===== src/rtl/path_replayer_if.sv =====
// path_replayer_if: groups the replayer's start/direction handshake, maze read port and status outputs.
// Coordinate width CW and step counter width SW must match the attached path_replayer instance.
`default_nettype none

interface path_replayer_if #(
  parameter int CW = 4,
  parameter int SW = 8
);
  logic          start;
  logic          dir_valid;
  logic [1:0]    dir;
  logic          dir_last;
  logic          dir_ready;
  logic          mem_rd;
  logic [CW-1:0] mem_x;
  logic [CW-1:0] mem_y;
  logic          mem_dout;
  logic [CW-1:0] cur_x;
  logic [CW-1:0] cur_y;
  logic [SW-1:0] step_count;
  logic          busy;
  logic          done;
  logic          err;
  logic [1:0]    err_code;

  // Replayer side
  modport slave (
    input  start, dir_valid, dir, dir_last, mem_dout,
    output dir_ready, mem_rd, mem_x, mem_y, cur_x, cur_y,
           step_count, busy, done, err, err_code
  );

  // Solver / maze-memory side
  modport master (
    output start, dir_valid, dir, dir_last, mem_dout,
    input  dir_ready, mem_rd, mem_x, mem_y, cur_x, cur_y,
           step_count, busy, done, err, err_code
  );
endinterface

`default_nettype wire


===== src/rtl/path_replayer.sv =====
// path_replayer: replays a 2-bit move stream from (0,0), checking walls and bounds, and flags done/err.
// Optional PATH_REPLAY_TRACE_EN adds a simulation-only trace of commits and the final verdict.
`default_nettype none

module path_replayer #(
  parameter int CW = 4,
  parameter int SW = 8
) (
  input  logic clk,
  input  logic rst,
  path_replayer_if.slave bus
);

  typedef enum logic [2:0] {
    S_IDLE = 3'd0,
    S_WAIT = 3'd1,
    S_READ = 3'd2,
    S_EVAL = 3'd3,
    S_DONE = 3'd4,
    S_ERR  = 3'd5
  } state_t;

  state_t        state_q, state_d;
  logic [CW-1:0] cur_x_q, cur_x_d, cur_y_q, cur_y_d;
  logic [CW-1:0] tgt_x_q, tgt_x_d, tgt_y_q, tgt_y_d;
  logic [SW-1:0] step_q, step_d;
  logic          last_q, last_d;
  logic          done_q, done_d;
  logic          err_q, err_d;
  logic [1:0]    code_q, code_d;

  logic [CW-1:0] nxt_x, nxt_y;
  logic          nxt_oob;

  // Candidate cell for the move on the bus; oob marks a step off the grid edge
  always_comb begin
    nxt_x   = cur_x_q;
    nxt_y   = cur_y_q;
    nxt_oob = 1'b0;
    case (bus.dir)
      2'b00: begin nxt_oob = (cur_y_q == '0); nxt_y = cur_y_q - 1'b1; end
      2'b01: begin nxt_oob = (cur_x_q == '1); nxt_x = cur_x_q + 1'b1; end
      2'b10: begin nxt_oob = (cur_x_q == '0); nxt_x = cur_x_q - 1'b1; end
      default: begin nxt_oob = (cur_y_q == '1); nxt_y = cur_y_q + 1'b1; end
    endcase
  end

  always_comb begin
    state_d = state_q;
    cur_x_d = cur_x_q;
    cur_y_d = cur_y_q;
    tgt_x_d = tgt_x_q;
    tgt_y_d = tgt_y_q;
    step_d  = step_q;
    last_d  = last_q;
    done_d  = done_q;
    err_d   = err_q;
    code_d  = code_q;
    case (state_q)
      S_IDLE, S_DONE, S_ERR: begin
        if (bus.start) begin
          cur_x_d = '0;
          cur_y_d = '0;
          step_d  = '0;
          done_d  = 1'b0;
          err_d   = 1'b0;
          code_d  = 2'b00;
          state_d = S_WAIT;
        end
      end
      S_WAIT: begin
        if (bus.dir_valid) begin
          last_d = bus.dir_last;
          if (nxt_oob) begin
            err_d   = 1'b1;
            code_d  = 2'b10;
            state_d = S_ERR;
          end else begin
            tgt_x_d = nxt_x;
            tgt_y_d = nxt_y;
            state_d = S_READ;
          end
        end
      end
      S_READ: state_d = S_EVAL;
      S_EVAL: begin
        if (bus.mem_dout) begin
          err_d   = 1'b1;
          code_d  = 2'b01;
          state_d = S_ERR;
        end else if (step_q == '1) begin
          err_d   = 1'b1;
          code_d  = 2'b11;
          state_d = S_ERR;
        end else begin
          cur_x_d = tgt_x_q;
          cur_y_d = tgt_y_q;
          step_d  = step_q + 1'b1;
          if (!last_q) begin
            state_d = S_WAIT;
          end else if (tgt_x_q == '1 && tgt_y_q == '1) begin
            done_d  = 1'b1;
            state_d = S_DONE;
          end else begin
            err_d   = 1'b1;
            code_d  = 2'b11;
            state_d = S_ERR;
          end
        end
      end
      default: state_d = S_IDLE;
    endcase
  end

  always_ff @(posedge clk or negedge rst) begin
    if (!rst) begin
      state_q <= S_IDLE;
      cur_x_q <= '0;
      cur_y_q <= '0;
      tgt_x_q <= '0;
      tgt_y_q <= '0;
      step_q  <= '0;
      last_q  <= 1'b0;
      done_q  <= 1'b0;
      err_q   <= 1'b0;
      code_q  <= 2'b00;
    end else begin
      state_q <= state_d;
      cur_x_q <= cur_x_d;
      cur_y_q <= cur_y_d;
      tgt_x_q <= tgt_x_d;
      tgt_y_q <= tgt_y_d;
      step_q  <= step_d;
      last_q  <= last_d;
      done_q  <= done_d;
      err_q   <= err_d;
      code_q  <= code_d;
    end
  end

  // Handshake and read strobe decode straight from state so reset drops them at once
  assign bus.dir_ready  = (state_q == S_WAIT);
  assign bus.mem_rd     = (state_q == S_READ);
  assign bus.mem_x      = tgt_x_q;
  assign bus.mem_y      = tgt_y_q;
  assign bus.cur_x      = cur_x_q;
  assign bus.cur_y      = cur_y_q;
  assign bus.step_count = step_q;
  assign bus.busy       = (state_q == S_WAIT) || (state_q == S_READ) || (state_q == S_EVAL);
  assign bus.done       = done_q;
  assign bus.err        = err_q;
  assign bus.err_code   = code_q;

`ifdef PATH_REPLAY_TRACE_EN
  logic [1:0] trc_dir_q;

  always_ff @(posedge clk) begin
    if (rst) begin
      if (state_q == S_WAIT && bus.dir_valid)
        trc_dir_q <= bus.dir;
      if (state_q == S_EVAL && !bus.mem_dout && step_q != '1)
        $display("path_replayer: step %0d dir %0d -> x=%0d y=%0d",
                 step_q + 1'b1, trc_dir_q, tgt_x_q, tgt_y_q);
      if (state_d != state_q && (state_d == S_DONE || state_d == S_ERR))
        $display("path_replayer: %s err_code=%0d",
                 (state_d == S_DONE) ? "done" : "error", code_d);
    end
  end
`else
`endif

endmodule

`default_nettype wire


===== src/flat_wrapper.sv =====
// flat-port wrapper written by rule: the top's interface ports become plain ports
module path_replayer_flat 
#(
  parameter int CW = 4,
  parameter int SW = 8
)
  (clk, rst, bus_start, bus_dir_valid, bus_dir, bus_dir_last, bus_mem_dout, bus_dir_ready, bus_mem_rd, bus_mem_x, bus_mem_y, bus_cur_x, bus_cur_y, bus_step_count, bus_busy, bus_done, bus_err, bus_err_code);
  path_replayer_if #(.CW(CW), .SW(SW)) bus_i ();
  input  logic clk;
  input  logic rst;
  input wire logic [$bits(bus_i.start)-1:0] bus_start;
  input wire logic [$bits(bus_i.dir_valid)-1:0] bus_dir_valid;
  input wire logic [$bits(bus_i.dir)-1:0] bus_dir;
  input wire logic [$bits(bus_i.dir_last)-1:0] bus_dir_last;
  input wire logic [$bits(bus_i.mem_dout)-1:0] bus_mem_dout;
  output wire logic [$bits(bus_i.dir_ready)-1:0] bus_dir_ready;
  output wire logic [$bits(bus_i.mem_rd)-1:0] bus_mem_rd;
  output wire logic [$bits(bus_i.mem_x)-1:0] bus_mem_x;
  output wire logic [$bits(bus_i.mem_y)-1:0] bus_mem_y;
  output wire logic [$bits(bus_i.cur_x)-1:0] bus_cur_x;
  output wire logic [$bits(bus_i.cur_y)-1:0] bus_cur_y;
  output wire logic [$bits(bus_i.step_count)-1:0] bus_step_count;
  output wire logic [$bits(bus_i.busy)-1:0] bus_busy;
  output wire logic [$bits(bus_i.done)-1:0] bus_done;
  output wire logic [$bits(bus_i.err)-1:0] bus_err;
  output wire logic [$bits(bus_i.err_code)-1:0] bus_err_code;
  assign bus_i.start = bus_start;
  assign bus_i.dir_valid = bus_dir_valid;
  assign bus_i.dir = bus_dir;
  assign bus_i.dir_last = bus_dir_last;
  assign bus_i.mem_dout = bus_mem_dout;
  assign bus_dir_ready = bus_i.dir_ready;
  assign bus_mem_rd = bus_i.mem_rd;
  assign bus_mem_x = bus_i.mem_x;
  assign bus_mem_y = bus_i.mem_y;
  assign bus_cur_x = bus_i.cur_x;
  assign bus_cur_y = bus_i.cur_y;
  assign bus_step_count = bus_i.step_count;
  assign bus_busy = bus_i.busy;
  assign bus_done = bus_i.done;
  assign bus_err = bus_i.err;
  assign bus_err_code = bus_i.err_code;
  path_replayer #(.CW(CW), .SW(SW)) u_core (.clk(clk), .rst(rst), .bus(bus_i));
endmodule

===== config.mk =====
export PLATFORM = asap7
export DESIGN_NAME = path_replayer_flat
export DESIGN_NICKNAME = d
export VERILOG_FILES = /design/src/rtl/path_replayer_if.sv /design/src/rtl/path_replayer.sv /design/src/flat_wrapper.sv
export SDC_FILE = /design/constraint.sdc
export NUM_CORES = 1
export LEC_CHECK = 0
export BUFFER_PORTS_ARGS = -buffer_cell BUFx2_ASAP7_75t_R
export CORE_MARGIN = 2
export CORE_UTILIZATION = 31
export CORNER = BC
export CTS_BUF_LIST = BUFx2_ASAP7_75t_R
export DETAILED_ROUTE_END_ITERATION = 8
export PLACE_DENSITY_LB_ADDON = 0.12
export SETUP_SLACK_MARGIN = 50.0
export SLEW_MARGIN = 20
export SYNTH_ARGS = -nofsm -noshare
export SYNTH_HDL_FRONTEND = slang
export SYNTH_SLANG_ARGS = --single-unit

===== constraint.sdc =====
# times in ps, capacitances in fF
create_clock -name clk -period 235 [get_ports clk]
set_input_delay 23.5 -clock clk [delete_from_list [all_inputs] [get_ports clk]]
set_output_delay 23.5 -clock clk [all_outputs]
set_load 2 [all_outputs]

# Word-level counts from Yosys, hierarchy flattened
# Index checks and enable logic that the tools add are counted.
# totals
ff_bits	32
output_inout_bits	31
# op_classes
n_addsub	5
n_eq_ne	21
n_mux	43
bitwise	1
reduce_logical	17
# ops
cell	count
$pmux W4 S2	4
$mux W8	3
$mux W4	5
$mux W3	6
$eq A4 B4 Y1 const B	4
$pmux W8 S2	1
$mux W2	7
$mux W1	12
$pmux W3 S4	1
$reduce_and A6 Y1	2
$add A4 B1 Y4 const B	2
$add A8 B1 Y8 const B	1
$eq A8 B8 Y1 const B	1
$logic_not A4 Y1	2
$ne A2 B2 Y1 const B	4
$sub A4 B1 Y4 const B	2
$eq A3 B2 Y1 const B	2
$eq A3 B3 Y1 const B	2
$ne A2 B1 Y1 const B	3
$pmux W1 S3	2
$pmux W2 S3	1
$ne A4 B2 Y1 const B	1
$ne A4 B3 Y1 const B	1
$reduce_and A2 Y1	2
other kinds (15)	16

# Logic depth before layout (Yosys ltp)
# Gate-level depths: netlist of the first run.
# logic_depth
depth_word	7
ltp_mapped	9
depth_no_buf	8

# Least setup slack after synthesis of the first run
# No wires, ideal clock.
# synth_path
path_type	reg2reg
start	register u_core.step_q[0] (netlist: u_core.bus.step_count[0])
end	register u_core.step_q[2] (netlist: u_core.bus.step_count[2])
setup_time_ps	14.9
arrival_ps	192.1
t_required_ps	220.1
setup_slack_ps	28.0
stages_incl_launch_ff	8
cell_sequence	DFFASRHQNx1 -> OR3x2 -> OR4x1 -> OR2x2 -> OA21x2 -> BUFx6f -> AO21x1 -> NAND2x2
# synth_between
elab_chain_cells	4
word_cells_on_any_way	7
classes_between	add/sub (1); eq/ne (2); mux (3); reduce/logical (1)
# synth_rtl
element	line_no	text
start, declared	path_replayer.sv:26	logic [SW-1:0] step_q, step_d;
start signal, assigned	path_replayer.sv:133	step_q <= step_d;
$add A8 B1 Y8	path_replayer.sv:98	step_d = step_q + 1'b1;
$mux W8	path_replayer.sv:91	end else if (step_q == '1) begin
$mux W8	path_replayer.sv:87	if (bus.mem_dout) begin
$pmux W8 S2	path_replayer.sv:59	case (state_q)
# Parallel ways exist; a longest one is shown, timed or not. The select of a mux whose other input is x is not followed.
# A chain may end at the register's enable or synchronous reset.

# Worst setup path after layout of the first run
# layout_path
start	register u_core.step_q[1] (netlist: u_core.bus.step_count[1])
end	register u_core.step_q[2] (netlist: u_core.bus.step_count[2])
# The elaborated chain is that of the path after synthesis.

==> out/metrics.cfg, run 1 <==
[run_status]
outcome = completed

[cts]
clk_pin_slew_worst_paths_ps = 24
numCtsBuffers = 5
clockBufferDepth = 2
cts_tree = done
cts.root.buffer_cell = BUFx2
clk_latency_ps = 39
h-tree-depth = 2
cts_sinks = 32

[logic_synthesis]
synth_compound_area_frac = 0.2185
synth.distinct_cells = 36
synthXorXnorAreaFrac = 0.03877
synth-seq-area-share = 0.4189
syn_area_um2 = 28.96
ys_warn_count = 1
synth-seq-cells = 32
synthCells = 218
syn_area_per_cell_um2 = 0.1328
synth_comb_area_leader = compound AO/OA/AOI/OAI gates
synth-simple-area-share = 0.2175
synthAdderAreaFrac = 0.01410

[cells_and_area]
final_util = 0.4228
diodes = 0
drive_gt1_frac = 0.4025
area_delta_synth_final_pct = 32.63
final_nets = 332
num-fill-cells = 503

[place]
hpwl_um = 535.8
post-place-ws_ps = 25.49
port_buffers = 38
gp_congestion = 0.5496

[sta]
worstMarginPinSlew_ps = 117.3
finClkSkew_ps = 4.342
rsz0062_at_grt = yes
setup_tns_ps = 0
finalCritPeriodShare = 0.8460
min_period_ps = 198.8
finalHoldViolCount = 0
setup_viol = 0
drv_slew = 0
setup_slack_ps = 36.19
slew_headroom = 0.6334
max_clock_freq_ghz = 5.030

[grt]
grt-ovfl-total = 0
grtUsageTotal = 0.04847
grt_max_degree = 33
first_global_vias = 2112
grt_pass1_wl_um = 1141

[drt]
wl_m2_um = 301
dr.pass1.iters = 3
dr_wl_m3_um = 337
routed_wl_um = 737
drc = 0
wl_m4_um = 74
wl_per_cell_um = 1.875
ant_nets = 0
drt_iter0_drc = 44
num_vias = 2403
viasPerCell = 6.115

[worst_setup_path]
rr_endpoint = u_core.bus.step_count[2]$_DFFE_PN0P_
startpoint_type = register
cp_max_fo = 7
reg2reg_slack_ps = 36
arrival_ps = 227
crit_type = reg -> reg
cp-end-kind = register
regToRegStartpoint = u_core.bus.step_count[1]$_DFFE_PN0P_
rr_worst_depth = 6
critPathRequiredTime_ps = 263

[power_and_ir_drop]
switching_power_mw = 0.4982
p_comb_frac = 0.635
power.internal_mw = 0.6802
p_clk_frac = 0.093
p_leak_nw = 21.20
p_per_area_nw_per_um2 = 30680
irDropWorstVdd_v = 0.005818
swShare = 0.4228
p_seq_frac = 0.271

[die]
die_w_um = 13.66
die-area_um2 = 186.7
coreArea_um2 = 90.83
rows = 35
ios = 39
dieHeight_um = 13.66
start_util = 0.3188

[job]
drv_cap = 0

[worst_hold_path]
worst_hold_path_type = in -> async

## synthesized netlist by cell type, drive strengths merged
cell type	count	area [um2]
AND4	2	0.2041
AND2	6	0.5249
AO32	3	0.3499
DFFASRHQN	32	12.13
NAND2	7	0.7290
AOI21	5	0.5832
NOR2	11	1.021
AND3	16	1.400
XNOR2	6	0.9623
OR2	3	0.2624
FA	2	0.4082
AO21	36	3.237
BUF	7	0.7582
XOR2	1	0.1604
OA211	1	0.1166
AND5	3	0.3499
OR5	5	0.5832
OAI21	3	0.3499
INV	41	1.866
OAI22	1	0.1458
AO221	1	0.1458
OR3	8	0.7582
NAND3	1	0.1604
TIEHI	1	0.04374
AOI211	1	0.1750
OR4	3	0.3062
OA21	12	1.225
## critical path: stages, from the launching register on
cell         delay (ps)
DFFASRHQNx1          50
OR3x2                28
OR4x1                35
OR2x2                22
OA21x2               21
AO21x1               22
NAND2x2               8
## per-stage QoR
step	area (um2)	cells	hold WS (ps)	power [mW]
2_1_floorplan	30.34	249	6.597	0.8269
3_3_place_gp	34.92	356	38.89	0.9704
3_5_place_dp	34.92	356	38.51	0.9685
4_1_cts	37.24	382	0.7240	1.141
5_1_grt	38.40	393	5.689	1.231
6_report	38.40	393	7.522	1.178
## per-layer routing
layer / vias up / track usage / part of all wire
M1: 912 / - / -
M2: 1338 / 0.1132 / 0.41
M3: 127 / 0.08994 / 0.46
M4: 26 / 0.02219 / 0.10
M5: 0 / 0.01214 / 0.033
M6: 0 / 0 / 0
M7: - / 0 / 0
## kinds of logic after synthesis
| family | after synthesis |
|---|---|
| AND/OR/NAND/NOR | 65 |
| AO/OA/AOI/OAI | 63 |
| buffers and inverters | 48 |
| flip-flops | 32 |
| XOR/XNOR | 7 |
| adder cells (fa/ha/maj) | 2 |
| other | 1 |
## layout make-up
| cell class | count | area [um2] | share of cell area |
|---|---|---|---|
| multi-input combinational | 139 | 14.58 | 0.3797 |
| sequential | 32 | 12.13 | 0.3159 |
| timing repair buffer | 71 | 5.803 | 0.1511 |
| tap | 70 | 2.041 | 0.05315 |
| inverter | 41 | 1.895 | 0.04935 |
| tie | 32 | 1.400 | 0.03645 |
| clock buffer | 5 | 0.3645 | 0.009491 |
| clock inverter | 3 | 0.1895 | 0.004935 |
## worst max path at each step
stage,start,endpoint,slack [ps]
floorplan,u_core.bus.step_count[0]$_DFFE_PN0P_,u_core.bus.step_count[2]$_DFFE_PN0P_,31
global placement,u_core.bus.step_count[0]$_DFFE_PN0P_,u_core.bus.step_count[2]$_DFFE_PN0P_,28
detailed placement,u_core.bus.step_count[0]$_DFFE_PN0P_,u_core.bus.step_count[5]$_DFFE_PN0P_,25
CTS,u_core.bus.step_count[1]$_DFFE_PN0P_,u_core.bus.err_code[1]$_DFFE_PN0P_,33
global route,u_core.bus.cur_x[3]$_DFFE_PN0P_,u_core.bus.err_code[1]$_DFFE_PN0P_,32
finish,u_core.bus.step_count[1]$_DFFE_PN0P_,u_core.bus.step_count[2]$_DFFE_PN0P_,36
## placed cells by master, fill, tap and decap left out, types with 2 or more instances in the layout
cell / instances
INVx2: 6
AND5x1: 3
OR2x2: 3
NAND2x1: 5
AND2x4: 2
AOI21x1: 5
BUFx3: 28
NOR2x1: 10
DFFASRHQNx1: 32
FAx1: 2
AO21x2: 6
BUFx6f: 3
OAI21x1: 3
INVx1: 36
AND2x2: 4
AO32x1: 2
OR3x1: 6
BUFx2: 45
NAND2x2: 3
OR4x1: 3
OA21x2: 13
OR5x1: 5
XNOR2x2: 6
TIEHIx1: 32
AND3x1: 15
AO21x1: 30
## power by group through the flow
stage	sequential, mW	combinational (mW)	clock, mW
6_report	0.320	0.749	0.110
5_1_grt	0.324	0.788	0.119
4_1_cts	0.321	0.707	0.113
3_5_place_dp	0.335	0.633	0
3_3_place_gp	0.334	0.636	0
2_1_floorplan	0.329	0.498	0
## registers in the layout, indices dropped and copies added, names as in the netlist
register and flops:
u_core.bus.done 1, u_core.bus.mem_y 4, u_core.last_q 1, u_core.bus.mem_x 4, u_core.bus.step_count 8, u_core.bus.cur_y 4
u_core.bus.cur_x 4, u_core.bus.err_code 2, u_core.state_q 3, u_core.bus.err 1
## timing repair
item                                    in CTS  in global routing
cloned                                       3                  0
resized for setup                            6                  5
hold buffers                                 1                  1
endpoints found under the setup margin      30                 31
pin swaps                                   16                 11
endpoints found under the hold margin        1                  7
setup buffers                               14                 10
No activity file was read; power rests on OpenSTA's default activity.
==> inputs of run 2 (changes only) <==
--- a/config.mk
+++ b/config.mk
@@ -5,6 +5,7 @@
 export SDC_FILE = /design/constraint.sdc
 export NUM_CORES = 1
 export LEC_CHECK = 0
+export ABC_AREA = 1
 export BUFFER_PORTS_ARGS = -buffer_cell BUFx2_ASAP7_75t_R
 export CORE_MARGIN = 2
 export CORE_UTILIZATION = 31
==> constraint.sdc (replaced) <==
# times in ps, capacitances in fF
create_clock -name clk -period 206 [get_ports clk]
set_input_delay 20.6 -clock clk [delete_from_list [all_inputs] [get_ports clk]]
set_output_delay 20.6 -clock clk [all_outputs]
set_load 2 [all_outputs]
==> out/metrics.cfg, run 2 <==
[cts]
cts_sinks = 32
cts_tree = done
h-tree-depth = 2
numCtsBuffers = 5
cts.root.buffer_cell = BUFx2
clockBufferDepth = 2
clk_latency_ps = 37
clk_pin_slew_worst_paths_ps = 21

[cells_and_area]
diodes = 0
fin_area_um2 = 49.08
drive_gt1_frac = 0.4617
mostFrequentLayoutCells = 47 x BUFx3, 34 x BUFx2, 32 x DFFASRHQNx1, 32 x TIEHIx1, 28 x NAND2x1
largest_reg_flops = 8
final_common_cell = BUFx3
final_nets = 404
area_delta_synth_final_pct = 44.40

[logic_synthesis]
synth_common_cells = 44 x NAND2x1, 36 x INVx1, 32 x DFFASRHQNx1
synth-seq-cells = 32
syn_area_um2 = 33.99
synth_flop_cell = DFFASRHQNx1
yosys.cell_count.top_type = NAND2x1
synth-async-reset-ratio = 1.000
synth-seq-area-share = 0.3569
synthCells = 262
syn_area_per_cell_um2 = 0.1297
synth_area_leaders = DFFASRHQNx1 36%, NAND2x1 11%, NOR2x1 7.5%, OAI21x1 6.2%, AOI21x1 5.5%
synth_top_area_cell = DFFASRHQNx1
synth.distinct_cells = 26
synth_top_area_frac = 0.3569
ys_warn_count = 1

[drt]
viasPerCell = 5.573
drt_iter0_drc = 21
num_vias = 2608
routed_wl_um = 795
ant_nets = 0
wl_per_cell_um = 1.699
drc = 0
dr.pass1.iters = 2

[worst_hold_path]
worst_hold_path_type = in -> reg

[sta]
finalCritPeriodShare = 0.9379
min_period_ps = 193.2
finalHoldViolCount = 0
slew_headroom = 0.6352
drv_slew = 0
rsz0062_at_grt = yes
setup_slack_ps = 12.78
finClkSkew_ps = 3.358
worstMarginPinSlew_ps = 116.7
setup_tns_ps = 0
max_clock_freq_ghz = 5.176
worst_hold_slack_ps = 3.428
setup_viol = 0

[worst_setup_path]
path_cells = BUFx3 > INVx2 > NOR2x1 > NAND3x1 > NAND2x1 > AO21x2 > BUFx3 > BUFx12f > NAND2x1 > OAI21x1
critPathTopFamily = buffers and inverters
critPathRequiredTime_ps = 238
cpPeakStageDelay_ps = 46
cp-end-kind = register
startpoint_type = register
cp_num_buf_inv = 4
arrival_ps = 225
crit_path_top_delay_cell = DFFASRHQNx1
crit_type = reg -> reg
cp_max_fo = 8

[die]
coreArea_um2 = 106.4
dieHeight_um = 14.47
ios = 39
rows = 38
die_w_um = 14.47
die-area_um2 = 209.4
start_util = 0.3195

[power_and_ir_drop]
p_per_area_nw_per_um2 = 29750
p_leak_nw = 32.07
irDropWorstVdd_v = 0.009605

[place]
post-place-ws_ps = 1.274
gp_congestion = 0.5149
port_buffers = 38
post_dp_cell_area_um2 = 40.79
hpwl_um = 572.7

[grt]
grt_max_degree = 33
grtUsageTotal = 0.04628
grt-ovfl-total = 0
grt_pass1_wl_um = 1250
first_global_vias = 2464

[run_status]
outcome = completed

[job]
drv_cap = 0

[run 2: cell types whose count changed in the layout (fill, tap and decap cells not counted), moves of 11 or more]
cell / previous run / this run
NAND2x2: 3 / 22
AOI21x1: 5 / 16
BUFx3: 28 / 47
NOR2x1: 10 / 27
OAI21x1: 3 / 18
NAND2x1: 5 / 28
BUFx6f: 3 / 24
BUFx2: 45 / 34
AO21x1: 30 / 9
[run 2: final timing paths]
check	to	slack (ps)	cells past startpoint	startpoint
setup / recovery	u_core.bus.mem_y[1]$_DFFE_PN0P_	13	10	u_core.bus.cur_y[0]$_DFFE_PN0P_
hold / removal	u_core.last_q$_DFFE_PN0P_	3	3	bus_dir_last
setup reg to reg	u_core.bus.mem_y[1]$_DFFE_PN0P_	13	10	u_core.bus.cur_y[0]$_DFFE_PN0P_
hold reg to reg	u_core.bus.err_code[1]$_DFFE_PN0P_	39	1	u_core.bus.err_code[1]$_DFFE_PN0P_
max in group asynchronous	u_core.bus.step_count[5]$_DFFE_PN0P_	170	2	rst
min in group asynchronous	u_core.bus.err_code[0]$_DFFE_PN0P_	8	2	rst
[run 2: power by group]
group | internal [mW] | switching (mW)
clock network | 0.0330 | 0.0721
logic | 0.496 | 0.523
registers | 0.276 | 0.0595
[run 2: worst min-delay path, delay by kind of cell]
kind / cells / cell delay [ps]
AO/OA/AOI/OAI: 1 / 12
AND/OR/NAND/NOR: 1 / 11
buffers and inverters: 1 / 11
[run 2: cell families (layout without fill, tap and decap cells)]
kind of cell | after synthesis | after routing | synth area share
DFF | 32 | 32 | 0.3569
buffers and inverters | 55 | 154 | 0.09695
other | 1 | 32 | 0.001287
adders and majority gates | 2 | 2 | 0.01201
xor gates and xnor gates | 9 | 9 | 0.04247
and+or+nand+nor | 112 | 112 | 0.3273
AOI/OAI and AO/OA | 51 | 51 | 0.1630
[run 2: repair_timing]
| item | in CTS | in global routing |
|---|---|---|
| endpoints found under the hold margin | 0 | 2 |
| pin swaps | 41 | 30 |
| gates cloned | 4 | 0 |
| endpoints found under the setup margin | 37 | 43 |
| setup buffers | 32 | 15 |
| hold buffers | 0 | 1 |
| gates resized for setup | 52 | 44 |
[run 2: final cells by class]
type                       count  area (um2)
fill                         589       57.30
multi-input combinational    174       20.02
sequential                    32       12.13
timing repair buffer         104       10.48
inverter                      44       2.391
tap                           76       2.216
tie                           32       1.400
clock buffer                   5      0.3645
timing repair inverter         1     0.07290
[run 2: metal layers]
metal,part of all wire,wire length [um],up-vias,global-route usage
M2,0.42,336,1473,0.1040
M6,0,0,0,0
M5,0.028,22,0,0.01204
M4,0.062,49,24,0.01942
M7,0,0,-,0
M1,-,-,1037,-
M3,0.49,387,74,0.09015
[run 2: per-stage QoR]
step	utilization	instances	total power [mW]
CTS	0.4349	452	1.360
global route	0.4613	468	1.524
global placement	0.3835	411	1.057
detailed placement	0.3835	411	1.058
finish	0.4613	468	1.460
floorplan	-	293	0.9148
==> inputs of run 3 (changes only) <==
--- a/config.mk
+++ b/config.mk
@@ -7,13 +7,14 @@
 export LEC_CHECK = 0
 export ABC_AREA = 1
 export BUFFER_PORTS_ARGS = -buffer_cell BUFx2_ASAP7_75t_R
+export CAP_MARGIN = 20
 export CORE_MARGIN = 2
 export CORE_UTILIZATION = 31
 export CORNER = BC
 export CTS_BUF_LIST = BUFx2_ASAP7_75t_R
 export DETAILED_ROUTE_END_ITERATION = 8
 export PLACE_DENSITY_LB_ADDON = 0.12
-export SETUP_SLACK_MARGIN = 50.0
+export SETUP_SLACK_MARGIN = 40.0
 export SLEW_MARGIN = 20
 export SYNTH_ARGS = -nofsm -noshare
 export SYNTH_HDL_FRONTEND = slang
==> out/metrics.cfg, run 3 (synthesis results as in run 2) <==
[job]
drv_cap = 0

[sta]
finClkSkew_ps = 4.396
min_period_ps = 194.3
worst_hold_slack_ps = -2.312
finalCritPeriodShare = 0.9433
worstMarginPinSlew_ps = 122.2
setup_viol = 0
drv_slew = 0
setup_tns_ps = 0
max_clock_freq_ghz = 5.146
slew_headroom = 0.6180
finalHoldViolCount = 3
rsz0062_at_grt = yes

[grt]
grt_max_degree = 33
grt_pass1_wl_um = 1273
grt-ovfl-total = 0
grtUsageTotal = 0.04754
first_global_vias = 2452

[cells_and_area]
num-fill-cells = 582
mostFrequentLayoutCells = 44 x BUFx3, 39 x BUFx2, 32 x DFFASRHQNx1, 32 x TIEHIx1, 31 x INVx1
diodes = 0
final_common_cell = BUFx3
largest_reg_flops = 8
register_area_um2 = 12.13
area_delta_synth_final_pct = 42.39
drive_gt1_frac = 0.4433
final_nets = 397
multi_input_area_um2 = 20.12

[worst_setup_path]
crit_type = reg -> reg
cp-end-kind = register
cp_max_fo = 8
startpoint_type = register
cp_common_cell = NOR2x2
critPathRequiredTime_ps = 231
cpPeakStageDelay_ps = 46
crit_path_top_delay_cell = DFFASRHQNx1
path_cells = BUFx3 > INVx4 > NOR2x2 > NAND2x2 > NOR2x2 > NOR2x2 > AOI21x1 > BUFx6f > AND2x4 > NOR2x1
arrival_ps = 219

[drt]
num_vias = 2566
viasPerCell = 5.530
wl_per_cell_um = 1.744
dr.pass1.iters = 2
dr_wl_m3_um = 392
drt_iter0_drc = 19
routed_wl_um = 809
wl_m2_um = 334
ant_nets = 0
wl_m4_um = 60
drc = 0

[power_and_ir_drop]
swShare = 0.4543
switching_power_mw = 0.6638
irDropWorstVdd_v = 0.009299
p_seq_frac = 0.231
p_clk_frac = 0.089
p_per_area_nw_per_um2 = 30190
power.total_mw = 1.461
p_leak_nw = 31.07
p_comb_frac = 0.681
power.internal_mw = 0.7973

[cts]
h-tree-depth = 2
numCtsBuffers = 5
postCtsHoldBufs = 0
clockBufferDepth = 2
clk_latency_ps = 39
cts.root.buffer_cell = BUFx2
clk_pin_slew_worst_paths_ps = 22
cts_sinks = 32
cts_tree = done

[place]
port_buffers = 38
gp_congestion = 0.5255
hpwl_um = 565.1

[die]
dieHeight_um = 14.47
ios = 39
die_w_um = 14.47
rows = 38
coreArea_um2 = 106.4
die-area_um2 = 209.4
start_util = 0.3195

[run_status]
outcome = finished, violations left
violations = negative hold slack

[worst_hold_path]
worst_hold_path_type = in -> async

## run 3: stage by stage
stage	utilization	hold WS, ps	area, um2	setup WS (ps)	cells
CTS	0.4394	1.190	46.74	14.87	457
global placement	0.3832	39.28	40.77	8.791	410
finish	0.4549	-2.312	48.39	11.67	464
global route	0.4549	0.5703	48.39	7.378	464
detailed placement	0.3832	40.21	40.77	8.149	410
floorplan	-	3.697	35.76	0.3837	293
## run 3: layer usage
layer  up-vias  share of wire  global-route usage
M6           0              0                   0
M2        1414           0.41              0.1081
M7           -              0                   0
M5           0          0.026             0.01223
M1        1026              -                   -
M4          23          0.074             0.01830
M3         103           0.48             0.09285
## run 3: worst paths after layout
kind	startpoint	to	slack (ps)	cells after the start
setup / recovery	u_core.state_q[2]$_DFFE_PN0P_	u_core.bus.step_count[2]$_DFFE_PN0P_	12	10
hold / removal	rst	u_core.bus.err_code[0]$_DFFE_PN0P_	-2	1
setup reg to reg	u_core.state_q[2]$_DFFE_PN0P_	u_core.bus.step_count[2]$_DFFE_PN0P_	12	10
hold reg to reg	u_core.bus.err_code[1]$_DFFE_PN0P_	u_core.bus.err_code[1]$_DFFE_PN0P_	39	1
max in group asynchronous	rst	u_core.bus.cur_x[2]$_DFFE_PN0P_	182	1
min in group clk	bus_dir_last	u_core.last_q$_DFFE_PN0P_	3	3
## run 3: repair_timing
action                                 4_1_cts  5_1_grt
gates cloned                                 4        0
setup buffers                               35        7
endpoints found under the hold margin        0        0
resized for setup                           39       25
setup endpoints to repair                   33       39
pin swaps                                   26       24
## run 3: cell type report
type	instances	area share
flip-flops and latches	32	0.2507
inverters	44	0.04580
multi-input cells	174	0.4158
repair inverters	1	0.001205
tie cells	32	0.02892
well taps	76	0.04580
clock inverters	2	0.002712
repair buffers	97	0.2001
clock buffers	6	0.009039
## run 3: critical path, delay by kind of cell (launching register included)
kind	cells	cell delay, ps
AO/OA/AOI/OAI	1	18
buffers and inverters	3	48
flip-flops	1	46
AND/OR/NAND/NOR	6	65
## run 3: power by group through the flow
| stage | Clock, mW | Combinational [mW] | Sequential [mW] |
|---|---|---|---|
| 6_report | 0.129 | 0.994 | 0.337 |
| 3_3_place_gp | 0 | 0.700 | 0.355 |
| 3_5_place_dp | 0 | 0.700 | 0.355 |
| 2_1_floorplan | 0 | 0.572 | 0.342 |
| 4_1_cts | 0.132 | 0.932 | 0.338 |
| 5_1_grt | 0.138 | 1.04 | 0.342 |
